[src/rtl/load_scoreboard.sv]
// Load scoreboard: tracks in-flight loads per destination register and raises decode stalls.
// Optional macro LSB_RESP_BYPASS_EN lets a same-cycle response mask RAW/WAW/capacity hazards.
module load_scoreboard #(
    parameter int unsigned NUM_REGS        = 32,
    parameter int unsigned MAX_OUTSTANDING = 4,
    localparam int unsigned RW             = $clog2(NUM_REGS),
    localparam int unsigned CW             = $clog2(MAX_OUTSTANDING + 1)
) (
    input  logic          clk,
    input  logic          rst_n,
    input  logic          issue_valid,
    input  logic [RW-1:0] issue_rd,
    input  logic          resp_valid,
    input  logic [RW-1:0] resp_rd,
    input  logic [RW-1:0] rs1_d,
    input  logic [RW-1:0] rs2_d,
    input  logic [RW-1:0] rd_d,
    input  logic          rd_we_d,
    input  logic          is_load_d,
    output logic          issue_ready,
    output logic          stall,
    output logic          flush,
    output logic          flag,
    output logic [CW-1:0] outstanding,
    output logic          err
);

    localparam logic [CW-1:0] FULL_CNT = CW'(MAX_OUTSTANDING);

    logic [NUM_REGS-1:1] r_pending;
    logic [CW-1:0]       r_count;
    logic                r_err;

    logic [NUM_REGS-1:0] w_pend;
    logic [NUM_REGS-1:1] w_pending_nxt;
    logic [CW-1:0]       w_count_nxt;
    logic                w_err_nxt;
    logic                w_full;
    logic                w_empty;
    logic                w_issue_ok;
    logic                w_resp_ok;
    logic                w_err_over;
    logic                w_err_under;
    logic                w_err_dup;
    logic                w_raw1;
    logic                w_raw2;
    logic                w_waw;
    logic                w_cap;
    logic                w_hazard;

    // Bit 0 is a constant zero so x0 lookups never report a hazard.
    assign w_pend  = {r_pending, 1'b0};
    assign w_full  = (r_count == FULL_CNT);
    assign w_empty = (r_count == '0);

    // Overflowing issues and underflowing responses are dropped, not counted.
    assign w_issue_ok = issue_valid && !(w_full && !resp_valid);
    assign w_resp_ok  = resp_valid && !w_empty;

    assign w_err_over  = issue_valid && w_full && !resp_valid;
    assign w_err_under = resp_valid && w_empty;
    assign w_err_dup   = issue_valid && (issue_rd != '0) && w_pend[issue_rd]
                         && !(resp_valid && (resp_rd == issue_rd));

    always_comb begin
        w_pending_nxt = r_pending;
        if (resp_valid && (resp_rd != '0)) begin
            w_pending_nxt[resp_rd] = 1'b0;
        end
        // Set after clear so a same-cycle issue/response to one rd stays pending.
        if (w_issue_ok && (issue_rd != '0)) begin
            w_pending_nxt[issue_rd] = 1'b1;
        end
    end

    always_comb begin
        w_count_nxt = r_count;
        case ({w_issue_ok, w_resp_ok})
            2'b10:   w_count_nxt = r_count + 1'b1;
            2'b01:   w_count_nxt = r_count - 1'b1;
            default: w_count_nxt = r_count;
        endcase
    end

    assign w_err_nxt = r_err || w_err_over || w_err_under || w_err_dup;

    always_ff @(posedge clk) begin
        if (!rst_n) begin
            r_pending <= '0;
            r_count   <= '0;
            r_err     <= 1'b0;
        end else begin
            r_pending <= w_pending_nxt;
            r_count   <= w_count_nxt;
            r_err     <= w_err_nxt;
        end
    end

`ifdef LSB_RESP_BYPASS_EN
    assign w_raw1 = (rs1_d != '0) && w_pend[rs1_d] && !(resp_valid && (resp_rd == rs1_d));
    assign w_raw2 = (rs2_d != '0) && w_pend[rs2_d] && !(resp_valid && (resp_rd == rs2_d));
    assign w_waw  = rd_we_d && (rd_d != '0) && w_pend[rd_d]
                    && !(resp_valid && (resp_rd == rd_d));
    assign w_cap  = is_load_d && w_full && !resp_valid;
`else
    assign w_raw1 = (rs1_d != '0) && w_pend[rs1_d];
    assign w_raw2 = (rs2_d != '0) && w_pend[rs2_d];
    assign w_waw  = rd_we_d && (rd_d != '0) && w_pend[rd_d];
    assign w_cap  = is_load_d && w_full;
`endif

    assign w_hazard    = w_raw1 || w_raw2 || w_waw || w_cap;
    assign stall       = w_hazard;
    assign flush       = w_hazard;
    assign flag        = w_hazard;
    assign issue_ready = !w_full;
    assign outstanding = r_count;
    assign err         = r_err;

endmodule

[config.mk]
export PLATFORM = ihp-sg13g2
export DESIGN_NAME = load_scoreboard
export DESIGN_NICKNAME = d
export VERILOG_FILES = /design/src/rtl/load_scoreboard.sv
export SDC_FILE = /design/constraint.sdc
export NUM_CORES = 1
export LEC_CHECK = 0
export ABC_AREA = 1
export BUFFER_PORTS_ARGS = -buffer_cell sg13g2_buf_4
export CORE_MARGIN = 24
export CORE_UTILIZATION = 55
export CTS_BUF_LIST = sg13g2_buf_4
export CTS_CLUSTER_SIZE = 5
export DETAILED_ROUTE_END_ITERATION = 8
export PLACE_DENSITY = 0.75
export SLEW_MARGIN = 0
export SYNTH_ARGS = -nofsm -noshare
export SYNTH_HDL_FRONTEND = slang
export SYNTH_SLANG_ARGS = --single-unit
[constraint.sdc]
create_clock -name clk -period 1.2 [get_ports clk]
set_input_delay 0.06 -clock clk [delete_from_list [all_inputs] [get_ports clk]]
set_output_delay 0.06 -clock clk [all_outputs]
set_load 0.05 [all_outputs]
==> results, run 1 <==
- The run finished, with violations left.
- The floorplan die area is 22,700 sq um.
- The number of tap cells added at floorplan is 0.
- The final worst-path setup slack is -0.155 ns.
- The register-to-register setup slack is -0.15 ns.
- In this run the cell area measured after placement is 6500 sq um.
- After routing the design area is 7190 sq um.
- The Metal2 wire length is 7240 microns.
- The cell sitting at the root of the clock tree is a sg13g2_buf_4.
- TritonCTS built the clock tree.
- After clock tree synthesis, the clock-pin slew on the worst setup and hold paths is about 0.05 ns.
- Of all cell types, the one taking the most synthesized area is sg13g2_dfrbpq_1.
- The net count of the finished layout is 678.
- The number of distinct library cell variants in the gate-level netlist after synthesis is 30.
- The path class of the tightest hold or removal check is in -> reg.
- OpenSTA, run right after detailed placement, puts the worst setup slack at ~0.068 ns.
- The Metal4 layer wire length in the routed design is 1330 microns.
- In this run the static leakage power is 208 nW.
- The height of the die is about 150 microns.
- The final max-slew violation count is 0.
- The routed length per instance is 24.1 microns.
- The worst hold path cell count is 4.
- The final reports fail on setup timing.
- Data on the critical path arrives at its endpoint at between 1 and 1.5 ns.
- The area share of the leading cell type in the synthesized netlist is 29.6%.
- Clock skew on the completed layout was measured at 0.00580 ns.
- The mapped netlist covers 5800 sq um.
- The post-route minimum period is 1.35 ns.
- The count of endpoints failing setup in the final report is 4.
- The Metal3 routed wirelength is between 7000 and 8000 microns.
- The worst register-to-register path has a depth of 14.
- The worst setup path is launched from a register.
- The length of the first detailed-routing pass in iterations is 5.
- The startpoint identified for the worst hold timing path is issue_rd[3].
- The share of the Yosys chip area taken by registers is 29.6%.
- The total area inside the core boundary comes to approximately 10,000 sq um.
- The first global-routing pass estimated around 23,000 microns of wire.
- The worst setup path is of the reg -> reg kind.
- In this run the core area contains 26 standard-cell rows.
- The area growth from synthesis to layout is 23.9%.
- The largest net degree at the start of global routing is 9.
- The startpoint identified for the worst register-to-register timing path is r_pending[10]$_SDFF_PN0_.
- The congestion estimate from routability-driven global placement came to ~0.51.
- The endpoint identified for the worst register-to-register timing path is r_pending[10]$_SDFF_PN0_.
- The average instance in the mapped netlist occupies about 11 sq um.
- The count of antenna-violating nets left after detailed routing is 0.
- The number of top-level pins is 39.
- CTS saw 35 sinks.
- The worst hold slack after final layout is 0.114 ns.
- The initial antenna violation count was 0.
- The depth of the CTS H-tree is 3.
- The number of DRC markers after the initial detailed-route iteration is 451.
- The flip-flop and latch count after synthesis is 35.
- Ranked by total cell area, the synthesized netlist is headed by sg13g2_dfrbpq_1 30%, sg13g2_nand2_1 18%, sg13g2_nand3_1 8.9%.
- The commonest register cell after synthesis is sg13g2_dfrbpq_1.
- The maximum fanout along the worst path is 5.
- Setup repair after global routing could not meet its margin everywhere.
- The number of antenna diodes in the final layout is 0.
- The end point of the most critical hold path is r_pending[1]$_SDFF_PN0_.
- The worst supply voltage drop on vdd is about 7.5 mV.
- The number of cells produced by synthesis is 525.
- After layout, the worst path uses 113% of the clock period.
- The clock passes through at most 2 buffers.
- The effective utilization at floorplan is 57.7%.
- STA classifies the critical path endpoint as a register.
- The number of endpoints with negative hold slack in the final report is 0.
- The number of port buffers is 38.
- The share of post-route cells with drive strength above 1 is 22.5%.
- For this run, the number of Yosys warnings is 1.
- For this run, design rule violations remaining after detail routing come to 0.
- Clock latency on the worst-skew pair, taken at its later pin, is 0.23 ns.
- Measured along the x axis, the die boundary spans 151 microns.
- The total congestion overflow after global routing is 0.
- The tool flagged a number of max-cap violations equal to 0.
- Buffers inserted during clock tree synthesis total 9.
- In this run the power density over the cells is 411 nW/um^2.
- The number of max-fanout violations in the final report came to 0.
- After detailed routing, the number of vias per cell comes to 6.06.
- For this block, the routed nets add up to about 16,000 microns of wire.
- The via count of the first global-routing pass is 3,668.
- The worst endpoint required time is approximately 1.3 ns.
- The count of vias placed by the detailed router is 3,940.
- At the pin with the least slew margin, the transition time is 0.336 ns.
- The headroom to the max-slew limit is 86.6%.
- The count of filler cells inserted in the layout is 546.
- The maximum clock frequency is 738 MHz.
- The total global-route track usage is 9.29%.
- The HPWL after detailed placement is 11,600 microns.
[final cells by class]
cell class / instances / area, sq um / area share, %
Sequential cell: 35 / 1770 / 24.6
Multi-Input combinational cell: 403 / 3530 / 49.2
Tie cell: 35 / 254 / 3.53
Clock inverter: 5 / 27.2 / 0.379
Timing Repair Buffer: 103 / 1090 / 15.1
Inverter: 60 / 386 / 5.38
Clock buffer: 9 / 131 / 1.82
[through the flow]
| step | total power, W | TNS (ns) | instances | utilization [%] |
|---|---|---|---|---|
| after global placement | 0.00228 | 0 | 597 | 64.6 |
| after floorplan | 0.00210 | 0 | 559 | - |
| after detailed placement | 0.00230 | 0 | 597 | 64.6 |
| after CTS | 0.00292 | -0.200 | 630 | 68.9 |
| after global routing | 0.00307 | -0.642 | 650 | 71.5 |
| final | 0.00295 | -0.277 | 650 | 71.5 |
[metal layers]
| metal | vias to the layer above | global-route usage, % | part of all wire (%) |
|---|---|---|---|
| Metal1 | 1946 | - | - |
| Metal2 | 1784 | 22.8 | 46 |
| Metal3 | 203 | 14.7 | 45 |
| Metal4 | 7 | 0.638 | 8.5 |
| Metal5 | - | 0 | 0.29 |
[placed cells by master, fill, tap and decap left out]
| cell | synthesis | final |
|---|---|---|
| sg13g2_buf_1 | 8 | 56 |
| sg13g2_nor2b_2 | 7 | 8 |
| sg13g2_xor2_1 | 2 | 2 |
| sg13g2_nand2_1 | 146 | 132 |
| sg13g2_and2_1 | 2 | 2 |
| sg13g2_nor3_1 | 22 | 20 |
| sg13g2_nand3_1 | 57 | 57 |
| sg13g2_dlygate4sd3_1 | 0 | 1 |
| sg13g2_inv_1 | 52 | 44 |
| sg13g2_nand2_2 | 2 | 16 |
| sg13g2_nor2_2 | 5 | 11 |
| sg13g2_a221oi_1 | 1 | 1 |
| sg13g2_nor2b_1 | 4 | 3 |
| sg13g2_buf_8 | 3 | 4 |
| sg13g2_a21oi_1 | 31 | 29 |
| sg13g2_buf_4 | 7 | 44 |
| sg13g2_buf_2 | 8 | 7 |
| sg13g2_nand3b_1 | 2 | 2 |
| sg13g2_mux2_1 | 1 | 1 |
| sg13g2_nand2b_1 | 6 | 6 |
| sg13g2_a22oi_1 | 35 | 35 |
| sg13g2_dfrbpq_1 | 35 | 6 |
| sg13g2_inv_2 | 7 | 15 |
| sg13g2_and3_1 | 1 | 1 |
| sg13g2_inv_4 | 1 | 6 |
| sg13g2_a21o_1 | 1 | 1 |
| sg13g2_dfrbpq_2 | 0 | 29 |
| sg13g2_a21oi_2 | 1 | 3 |
| sg13g2_nor2_1 | 63 | 57 |
| sg13g2_nor3_2 | 1 | 3 |
| sg13g2_tiehi | 1 | 35 |
| sg13g2_o21ai_1 | 13 | 13 |
[logic make-up after synthesis]
logic type      Yosys count  share of synthesized area, %
compound gates           82                          14.1
mux                       1                         0.313
xor+xnor                  2                         0.501
flops                    35                          29.6
other cells               1                         0.125
buf+inv                  86                          11.2
simple gates            318                          44.2
[flip-flops by register name (all words and copies together) (netlist names)]
name,flops
err,1
outstanding,3
r_pending,31
[worst max path at each step]
stage	start	end	slack [ns]	cells past startpoint
final	r_pending[10]$_SDFF_PN0_	r_pending[10]$_SDFF_PN0_	-0.15	14
after global routing	r_pending[10]$_SDFF_PN0_	r_pending[10]$_SDFF_PN0_	-0.22	14
after CTS	r_pending[31]$_SDFF_PN0_	flag	-0.07	11
after detailed placement	rs1_d[2]	flag	0.07	12
after global placement	rs1_d[2]	flush	0.08	12
after floorplan	outstanding[0]$_SDFFE_PN0P_	flush	0.002	10
[synth_stat cells, drive strengths merged, types with 6 or more instances]
master and n:
nor3 23, inv 60, o21ai 13, nand2b 6, buf 26, nor2b 11
a22oi 35, a21oi 32, dfrbpq 35, nand2 148, nor2 68, nand3 57
[worst max-delay path: stages, from the launching register on]
cell	delay, ns
sg13g2_dfrbpq_2	0.22
sg13g2_buf_1	0.09
sg13g2_buf_1	0.07
sg13g2_buf_1	0.06
sg13g2_buf_1	0.06
sg13g2_buf_1	0.06
sg13g2_buf_1	0.07
sg13g2_buf_1	0.07
sg13g2_buf_1	0.07
sg13g2_buf_1	0.07
sg13g2_buf_1	0.07
sg13g2_buf_1	0.08
sg13g2_buf_1	0.07
sg13g2_a22oi_1	0.08
sg13g2_nor2_1	0.07
[timing repair]
item | in CTS | in global routing
cloned | 0 | 0
hold buffers | 1 | 0
setup buffers | 18 | 20
hold endpoints to repair | 1 | 0
setup endpoints to repair | 3 | 3
gates resized for setup | 46 | 32
pin swaps | 9 | 28
[where the power goes]
group / internal, W / total (W) / switching [W]
logic: 0.000258 / 0.000677 / 0.000420
clock network: 0.000288 / 0.000608 / 0.000320
registers: 0.00164 / 0.00167 / 0.0000299
(Power assumes the default switching activity.)
==> run 2, diff against run 1 <==
--- a/config.mk
+++ b/config.mk
@@ -5,7 +5,6 @@
 export SDC_FILE = /design/constraint.sdc
 export NUM_CORES = 1
 export LEC_CHECK = 0
-export ABC_AREA = 1
 export BUFFER_PORTS_ARGS = -buffer_cell sg13g2_buf_4
 export CORE_MARGIN = 24
 export CORE_UTILIZATION = 55
@@ -13,7 +12,6 @@
 export CTS_CLUSTER_SIZE = 5
 export DETAILED_ROUTE_END_ITERATION = 8
 export PLACE_DENSITY = 0.75
-export SLEW_MARGIN = 0
 export SYNTH_ARGS = -nofsm -noshare
 export SYNTH_HDL_FRONTEND = slang
 export SYNTH_SLANG_ARGS = --single-unit
==> run 2 against run 1 <==
The flow still finishes with violations (setup timing). Maximum frequency fell by 1.4%. Die area fell by 0.58%. Clock skew fell by 0.0019 ns. Via count fell by 28%. Largest power group unchanged. Final area fell by 9.0%. Register-to-register slack improved by 0.28 ns. Wire length fell by 23%. Setup slack got worse by 0.019 ns. Power fell by 8.9%.
==> results, run 2 <==
- The count of max-cap constraint violations came to 0 (unchanged).
- The worst clock skew was 0.00390 ns (was 0.00580 ns).
- The share of post-route cells with drive strength above 1 is 22.5% (about the same).
- The count of filler cells inserted in the layout is 499 (was 546).
- The most common cell after layout, fill and taps aside is sg13g2_o21ai_1 (was sg13g2_nand2_1).
- The floorplan die area is 22,600 sq um (was 22,700 sq um).
- The routed length per instance was 28.4 microns (was 24.1 microns).
- The count of endpoints failing setup in the final report is 3 (was 4).
- The number of antenna repair diodes was 0 (unchanged).
- The post-layout instance count excluding filler cells is 422 (was 650).
- The synthesized area divided by synthesized cell count came to 17.5 sq um (was 11.0 sq um).
- The source-to-sink clock delay at the later pin of the worst-skew pair was 0.22 ns (was 0.23 ns).
- The placeable core area is 10,000 sq um (unchanged).
- The largest family of logic cells by synthesized area is multiplexers (was simple AND/OR/NAND/NOR gates).
- The worst supply voltage drop on vdd is 6.47 mV (was 7.47 mV).
- The number of distinct library cell variants in the gate-level netlist after synthesis came to 37 (was 30).
- The number of buffers created by CTS came to 9 (unchanged).
- The maximum clock frequency is 728 MHz (was 738 MHz).
- Top area cells in the synthesized netlist: sg13g2_dfrbpq_1 30%, sg13g2_mux4_1 19%, sg13g2_o21ai_1 11% (was sg13g2_dfrbpq_1 30%, sg13g2_nand2_1 18%, sg13g2_nand3_1 8.9%).
- The final design utilization is 65.1% (was 71.5%).
- The end point of the critical path is flag (was r_pending[10]$_SDFF_PN0_).
- The worst flop-to-flop path endpoint is err$_SDFF_PN0_ (was r_pending[10]$_SDFF_PN0_).
- The area share of the leading cell type in the synthesized netlist is 29.8% (was 29.6%).
- The initial antenna violation count was 0 (unchanged).
- The fraction of the cycle the final worst path needs is 114% (was 113%).
- The flip-flop and latch count after synthesis is 35 (unchanged).
- The arrival time at the worst endpoint is 1.31 ns (was 1.46 ns).
- The effective utilization at floorplan is 57.2% (was 57.7%).
- The stage delay of the slowest cell on the critical path is 0.23 ns (was 0.22 ns).
- The nature of the critical path startpoint is a register (unchanged).
- RSZ-0062 raised after global routing: true (unchanged).
- The post-route DRC violation count came to 0 (unchanged).
- The clock sink count is 35 (unchanged).
- The post-detailed-placement cell area is 6170 sq um (was 6500 sq um).
- The worst hold-check path type is in -> reg (unchanged).
- The cell repeated most along the worst path is sg13g2_mux2_1 (was sg13g2_buf_1).
- The final total negative setup slack is -0.519 ns (was -0.277 ns).
- The most used standard cell by instance count after synthesis is sg13g2_o21ai_1 (was sg13g2_nand2_1).
- The compound-cell area share of the yosys netlist is 13.8% (was 14.1%).
- The clock slew at the register clock pins of the worst setup and hold paths is 0.04 ns (was 0.05 ns).
- The area of the mapped netlist is 5750 sq um (was 5800 sq um).
- The worst-path cell with the longest stage delay is sg13g2_or3_2 (was sg13g2_dfrbpq_2).
- The leakage power of the design was 261 nW (was 208 nW).
- The number of top-level pins is 39 (unchanged).
- Cell-by-cell listing of the critical path: mux4_1 -> mux2_1 -> mux2_1 -> mux2_1 -> or3_2 -> buf_8 (was buf_1 -> buf_1 -> buf_1 -> buf_1 -> buf_1 -> buf_1 -> buf_1 -> buf_1 -> buf_1 -> buf_1 -> buf_1 -> buf_1 -> a22oi_1 -> nor2_1).
- The count of antenna-violating nets left after detailed routing came to 0 (unchanged).
- The slew at the pin with the worst max-slew slack is 0.333 ns (was 0.336 ns).
- The headroom to the max-slew limit is 86.7% (was 86.6%).
- The routability congestion estimate came to 0.506 (was 0.510).
- Most used cells in the layout excluding fill and tap cells: 71 x sg13g2_o21ai_1, 47 x sg13g2_buf_4, 35 x sg13g2_and2_1, 35 x sg13g2_tiehi, 33 x sg13g2_buf_1 (was 132 x sg13g2_nand2_1, 57 x sg13g2_nand3_1, 57 x sg13g2_nor2_1).
- The count of vias placed by the detailed router is 2,847 (was 3,940).
- Top cells by count, synth: 71 x sg13g2_o21ai_1, 35 x sg13g2_and2_1, 35 x sg13g2_dfrbpq_1 (was 146 x sg13g2_nand2_1, 63 x sg13g2_nor2_1, 57 x sg13g2_nand3_1).
- The number of endpoints with negative hold slack in the final report came to 0 (unchanged).
- The post-route minimum period was 1.37 ns (was 1.35 ns).
- The fraction of synthesized area in multiplexers is 24.5% (was 0.313%).
- The number of port buffers is 38 (unchanged).
- The launching instance or port of the critical path is r_pending[15]$_SDFF_PN0_ (was r_pending[10]$_SDFF_PN0_).
- The number of cells on the worst reg-to-reg path was 6 (was 14).
- The number of tap cells added at floorplan is 0 (unchanged).
- The finished layout cell area is 6540 sq um (was 7190 sq um).
- The top cell type by total area after synthesis is sg13g2_dfrbpq_1 (unchanged).
- The total congestion overflow after global routing is 0 (unchanged).
- The simple-gate share of the synthesized area is 18.3% (was 44.2%).
- The xor and xnor area share after synthesis is 1.51% (was 0.501%).
- The category of the critical setup timing path is reg -> out (was reg -> reg).
- The sequential element share of the synthesized area is 29.8% (was 29.6%).
- The via count normalized by instance count is 6.75 (was 6.06).
- The number of flip-flops in the largest register is 31 (unchanged).
- The final max-slew violation count is 0 (unchanged).
- The via count of the first global-routing pass is 2,767 (was 3,668).
- The width of the die was 150 microns (was 151 microns).
- The height of the die is 150 microns (was 151 microns).
- The startpoint of the tightest hold check path is issue_valid (was issue_rd[3]).
- The largest net degree at the start of global routing is 9 (unchanged).
- The area growth from synthesis to layout is 13.8% (was 23.9%).
- The number of cells produced by synthesis is 328 (was 525).
- The worst reg2reg path startpoint was r_pending[9]$_SDFF_PN0_ (was r_pending[10]$_SDFF_PN0_).
- The buffer cell driving the clock tree root is sg13g2_buf_4 (unchanged).
- The sort of element at the end of the critical path is an output pin (was register).
- The TritonCTS clock tree was done (unchanged).
- The number of DRC markers after the initial detailed-route iteration is 340 (was 451).
- The total global-route track usage is 7.27% (was 9.29%).
- The most flop-heavy register is r_pending (unchanged).
- Failing checks: setup timing (unchanged).
- The HPWL after detailed placement was 9370 microns (was 11,600 microns).
- The length of the first detailed-routing pass in iterations came to 4 (was 5).
- The count of synthesis-stage warnings from yosys came to 1 (unchanged).
- The depth of the CTS H-tree is 3 (unchanged).
- The worst endpoint required time came to 1.14 ns (was 1.31 ns).
- The overall routed net length was 12,000 microns (was 15,700 microns).
- The register-to-register setup slack is 0.13 ns (was -0.15 ns).
- The total instance count after detailed placement is 395 (was 597).
- The number of buffers on the longest clock path is 2 (unchanged).
- The commonest register cell after synthesis is sg13g2_dfrbpq_1 (unchanged).
- The total power divided by cell area was 411 nW/um^2 (about the same).
- The row count is 26 (unchanged).
- The maximum fanout along the worst path is 5 (unchanged).
- The net count of the finished layout came to 448 (was 678).
- Run status: finished, violations left (unchanged).
- The final worst-path setup slack is -0.173 ns (was -0.155 ns).
- The worst hold slack after final layout is 0.0663 ns (was 0.114 ns).
- The number of max-fanout violations in the final report came to 0 (unchanged).
- The global-route wire length before repair was 18,300 microns (was 23,300 microns).
## run 2: where the power goes
group	total, W	internal, W	switching, W
sequential	0.00162	0.00161	0.0000136
clock	0.000574	0.000292	0.000282
combinational	0.000494	0.000262	0.000232
## run 2: logic make-up (layout without fill, tap and decap cells)
kind of cell	Yosys count	count (layout)
compound gates	83	83
flops	35	35
other cells	1	35
buf+inv	45	105
xor+xnor	6	6
mux	47	47
simple gates	111	111
## run 2: worst min path at each step
stage / endpoint / slack [ns] / cells after the start
6_report: err$_SDFF_PN0_ / 0.07 / 3
3_5_place_dp: r_pending[5]$_SDFF_PN0_ / 0.24 / 2
2_1_floorplan: outstanding[0]$_SDFFE_PN0P_ / 0.22 / 3
3_3_place_gp: r_pending[16]$_SDFF_PN0_ / 0.24 / 2
4_1_cts: r_pending[4]$_SDFF_PN0_ / 0.003 / 2
5_1_grt: err$_SDFF_PN0_ / 0.06 / 3
## run 2: worst max-delay path: cells and delay by family, from the launching register on
kind | cells | cell delay, ns
buffers and inverters | 1 | 0.11
DFF | 1 | 0.21
muxes | 4 | 0.54
and+or+nand+nor | 1 | 0.23
## run 2: timing repair
item	4_1_cts	5_1_grt
hold endpoints to repair	0	3
hold buffers	0	1
pin swaps	1	6
endpoints found under the setup margin	3	10
setup buffers	0	10
gates resized for setup	17	15
## run 2: cell type report
| type | count | area (sq um) | area share [%] |
|---|---|---|---|
| Multi-Input combinational cell | 247 | 3360 | 51.3 |
| Sequential cell | 35 | 1770 | 27.0 |
| Timing Repair Buffer | 83 | 965 | 14.8 |
| Tie cell | 35 | 254 | 3.88 |
| Clock buffer | 9 | 131 | 2.00 |
| Clock inverter | 7 | 38.1 | 0.582 |
| Inverter | 6 | 32.7 | 0.499 |
## run 2: metal layers
layer   vias to the layer above  routed length [microns]  track usage [%]
Metal2                     1290                     6010             19.5
Metal4                        3                      850                0
Metal5                        -                       42                0
Metal1                     1418                        -                -
Metal3                      136                     5070             10.7
## run 2: through the flow
| stage | setup slack, ns | total power [W] |
|---|---|---|
| after floorplan | -0.00673 | 0.00202 |
| after global placement | 0.0656 | 0.00210 |
| after detailed placement | 0.0548 | 0.00210 |
| after CTS | -0.158 | 0.00268 |
| after global routing | -0.244 | 0.00280 |
| final | -0.173 | 0.00269 |
==> run 3, diff against run 2 <==
--- a/config.mk
+++ b/config.mk
@@ -12,6 +12,7 @@
 export CTS_CLUSTER_SIZE = 5
 export DETAILED_ROUTE_END_ITERATION = 8
 export PLACE_DENSITY = 0.75
+export SETUP_SLACK_MARGIN = 0.3
 export SYNTH_ARGS = -nofsm -noshare
 export SYNTH_HDL_FRONTEND = slang
 export SYNTH_SLANG_ARGS = --single-unit
==> run 3 against run 2 <==
The run still ends with setup timing unresolved. Register-to-register slack got worse by 0.03 ns. Critical endpoint unchanged. Via count is 0.95% higher. Clock power rose by 4.5%. Highest routed layer unchanged. Flip-flop and latch count did not move. Critical path type unchanged. Hold slack got worse by 0.026 ns. Wire length rose by 5.2%. Combinational power is 4.3% higher. Global-route usage increased by 0.40 points. Clock skew is 0.013 ns higher. Cell count rose by 1.2%. Largest power group unchanged.
==> results, run 3 (synthesized netlist as in run 2, its figures left out) <==
- The effective utilization at floorplan is 57.2% (unchanged).
- The buffer cell driving the clock tree root is sg13g2_buf_4 (unchanged).
- The number of port buffers was 38 (unchanged).
- The sort of element at the end of the critical path is an output pin (unchanged).
- The net count of the finished layout is 453 (was 448).
- The number of flip-flops in the largest register is 31 (unchanged).
- The routability congestion estimate is 0.490 (was 0.506).
- The headroom to the max-slew limit is 87.1% (was 86.7%).
- The arrival time at the worst endpoint is 1.33 ns (was 1.31 ns).
- Failing checks: setup timing (unchanged).
- The height of the die is 150 microns (unchanged).
- The overall power consumption was 0.00274 W (was 0.00269 W).
- The number of cells on the worst reg-to-reg path came to 9 (was 6).
- The maximum clock frequency is 720 MHz (was 728 MHz).
- The via count normalized by instance count is 6.73 (was 6.75).
- The maximum fanout along the worst path is 5 (unchanged).
- The initial antenna violation count was 0 (unchanged).
- The TritonCTS clock tree is done (unchanged).
- The depth of the CTS H-tree is 3 (unchanged).
- The nature of the critical path startpoint is a register (unchanged).
- The count of endpoints failing setup in the final report is 3 (unchanged).
- The count of filler cells inserted in the layout is 494 (was 499).
- The worst endpoint required time is 1.14 ns (about the same).
- The global-route wire length before repair came to 19,300 microns (was 18,300 microns).
- The number of buffers created by CTS came to 9 (unchanged).
- The count of antenna-violating nets left after detailed routing is 0 (unchanged).
- RSZ-0062 raised after global routing: true (unchanged).
- The slew at the pin with the worst max-slew slack is 0.324 ns (was 0.333 ns).
- The number of buffers on the longest clock path is 2 (unchanged).
- The multi-input gate area in the final layout was 3380 sq um (was 3360 sq um).
- The total global-route track usage is 7.67% (was 7.27%).
- The sequential standard cell area is 1770 sq um (about the same).
- The worst hold path cell count was 3 (unchanged).
- The clock sink count is 35 (unchanged).
- The number of antenna repair diodes came to 0 (unchanged).
- The switching power of the nets came to 0.000560 W (was 0.000528 W).
- The row count was 26 (unchanged).
- The HPWL after detailed placement was 9550 microns (was 9370 microns).
- The number of top-level pins is 39 (unchanged).
- The worst hold slack after final layout is 0.0403 ns (was 0.0663 ns).
- The final max-slew violation count is 0 (unchanged).
- The power share of the clock group is 21.9% (was 21.4%).
- The total power divided by cell area was 407 nW/um^2 (was 411 nW/um^2).
- The worst-case setup slack after placement is 0.0272 ns (was 0.0548 ns).
- The fraction of the cycle the final worst path needs is 116% (was 114%).
- The register-to-register setup slack is 0.10 ns (was 0.13 ns).
- The overall routed net length is 12,600 microns (was 12,000 microns).
- The post-route DRC violation count is 0 (unchanged).
- The width of the die is 150 microns (unchanged).
- The worst supply voltage drop on vdd came to 5.26 mV (was 6.47 mV).
- The total congestion overflow after global routing is 0 (unchanged).
- The number of max-fanout violations in the final report came to 0 (unchanged).
- The post-route minimum period was 1.39 ns (was 1.37 ns).
- The worst clock skew was 0.0170 ns (was 0.00390 ns).
- The via count of the first global-routing pass is 2,886 (was 2,767).
- The count of max-cap constraint violations came to 0 (unchanged).
- The routed length per instance is 29.5 microns (was 28.4 microns).
- Run status: finished, violations left (unchanged).
- The worst hold-check path type is in -> reg (unchanged).
- The part of the power in registers is 59.3% (was 60.3%).
- The source-to-sink clock delay at the later pin of the worst-skew pair is 0.23 ns (was 0.22 ns).
- The category of the critical setup timing path was reg -> out (unchanged).
- The floorplan die area is 22,600 sq um (unchanged).
- The final worst-path setup slack is -0.188 ns (was -0.173 ns).
- The most flop-heavy register is r_pending (unchanged).
- The share of post-route cells with drive strength above 1 was 27.2% (was 22.5%).
- The placeable core area came to 10,000 sq um (unchanged).
- The leakage power of the design is 252 nW (was 261 nW).
- The count of vias placed by the detailed router was 2,874 (was 2,847).
- The area growth from synthesis to layout is 16.9% (was 13.8%).
- Most used cells in the layout excluding fill and tap cells: 71 x sg13g2_o21ai_1, 50 x sg13g2_buf_4, 35 x sg13g2_and2_1, 35 x sg13g2_tiehi, 31 x sg13g2_dfrbpq_2 (was 71 x sg13g2_o21ai_1, 47 x sg13g2_buf_4, 35 x sg13g2_and2_1, 35 x sg13g2_tiehi, 33 x sg13g2_buf_1).
- The number of endpoints with negative hold slack in the final report is 0 (unchanged).
- The switching share of power came to 20.5% (was 19.6%).
- The largest net degree at the start of global routing is 9 (unchanged).
- The most common cell after layout, fill and taps aside is sg13g2_o21ai_1 (unchanged).
- The number of tap cells added at floorplan was 0 (unchanged).
- The length of the first detailed-routing pass in iterations was 4 (unchanged).
- The number of DRC markers after the initial detailed-route iteration is 268 (was 340).
- The combinational share of power was 18.8% (was 18.4%).
- The clock slew at the register clock pins of the worst setup and hold paths is 0.06 ns (was 0.04 ns).
- The internal power summed over all cells is 0.00218 W (was 0.00216 W).
==> run 3: worst paths after layout <==
kind / from / endpoint
setup / recovery: r_pending[21]$_SDFF_PN0_ / flag
hold / removal: issue_valid / err$_SDFF_PN0_
setup reg to reg: outstanding[1]$_SDFFE_PN0P_ / r_pending[5]$_SDFF_PN0_
hold reg to reg: err$_SDFF_PN0_ / err$_SDFF_PN0_
==> run 3: power by group through the flow <==
stage,Sequential [W],Combinational (W),Clock (W)
after global routing,0.00162,0.000549,0.000667
after global placement,0.00164,0.000460,0
after floorplan,0.00165,0.000389,0
after CTS,0.00162,0.000496,0.000598
after detailed placement,0.00164,0.000467,0
final,0.00162,0.000515,0.000600
==> run 3: timing repair <==
action	in CTS	in global routing
cloned	0	0
hold endpoints to repair	0	3
hold buffers	0	1
resized for setup	28	20
endpoints found under the setup margin	37	40
pin swaps	18	22
setup buffers	22	4
==> run 3: critical path, cell delays in order (launching register included) <==
cell and delay (ns):
sg13g2_dfrbpq_2 0.23, sg13g2_mux4_1 0.20, sg13g2_mux2_1 0.12, sg13g2_a22oi_1 0.08
sg13g2_a221oi_1 0.11, sg13g2_or3_2 0.25, sg13g2_buf_8 0.11
==> run 3: area by class of cell <==
| type | instances | share of cell area [%] |
|---|---|---|
| clock buffers | 9 | 1.94 |
| inverters | 6 | 0.486 |
| flip-flops and latches | 35 | 26.3 |
| repair buffers | 88 | 16.6 |
| multi-input cells | 247 | 50.3 |
| clock inverters | 7 | 0.567 |
| tie cells | 35 | 3.78 |
==> run 3: metrics by stage <==
step | area (sq um) | utilization, % | std cells | TNS [ns]
2_1_floorplan | 6070 | - | 362 | 0
3_3_place_gp | 6120 | 60.9 | 384 | 0
3_5_place_dp | 6120 | 60.9 | 384 | 0
4_1_cts | 6580 | 65.5 | 422 | -0.569
5_1_grt | 6720 | 66.9 | 427 | -0.765
6_report | 6720 | 66.9 | 427 | -0.563
==> run 3: layer usage <==
metal   share of wire (%)  track usage, %  routed length, microns
Metal3                 43            11.8                    5440
Metal4                7.6           0.682                     959
Metal5              0.071               0                       9
Metal2                 49            19.1                    6180
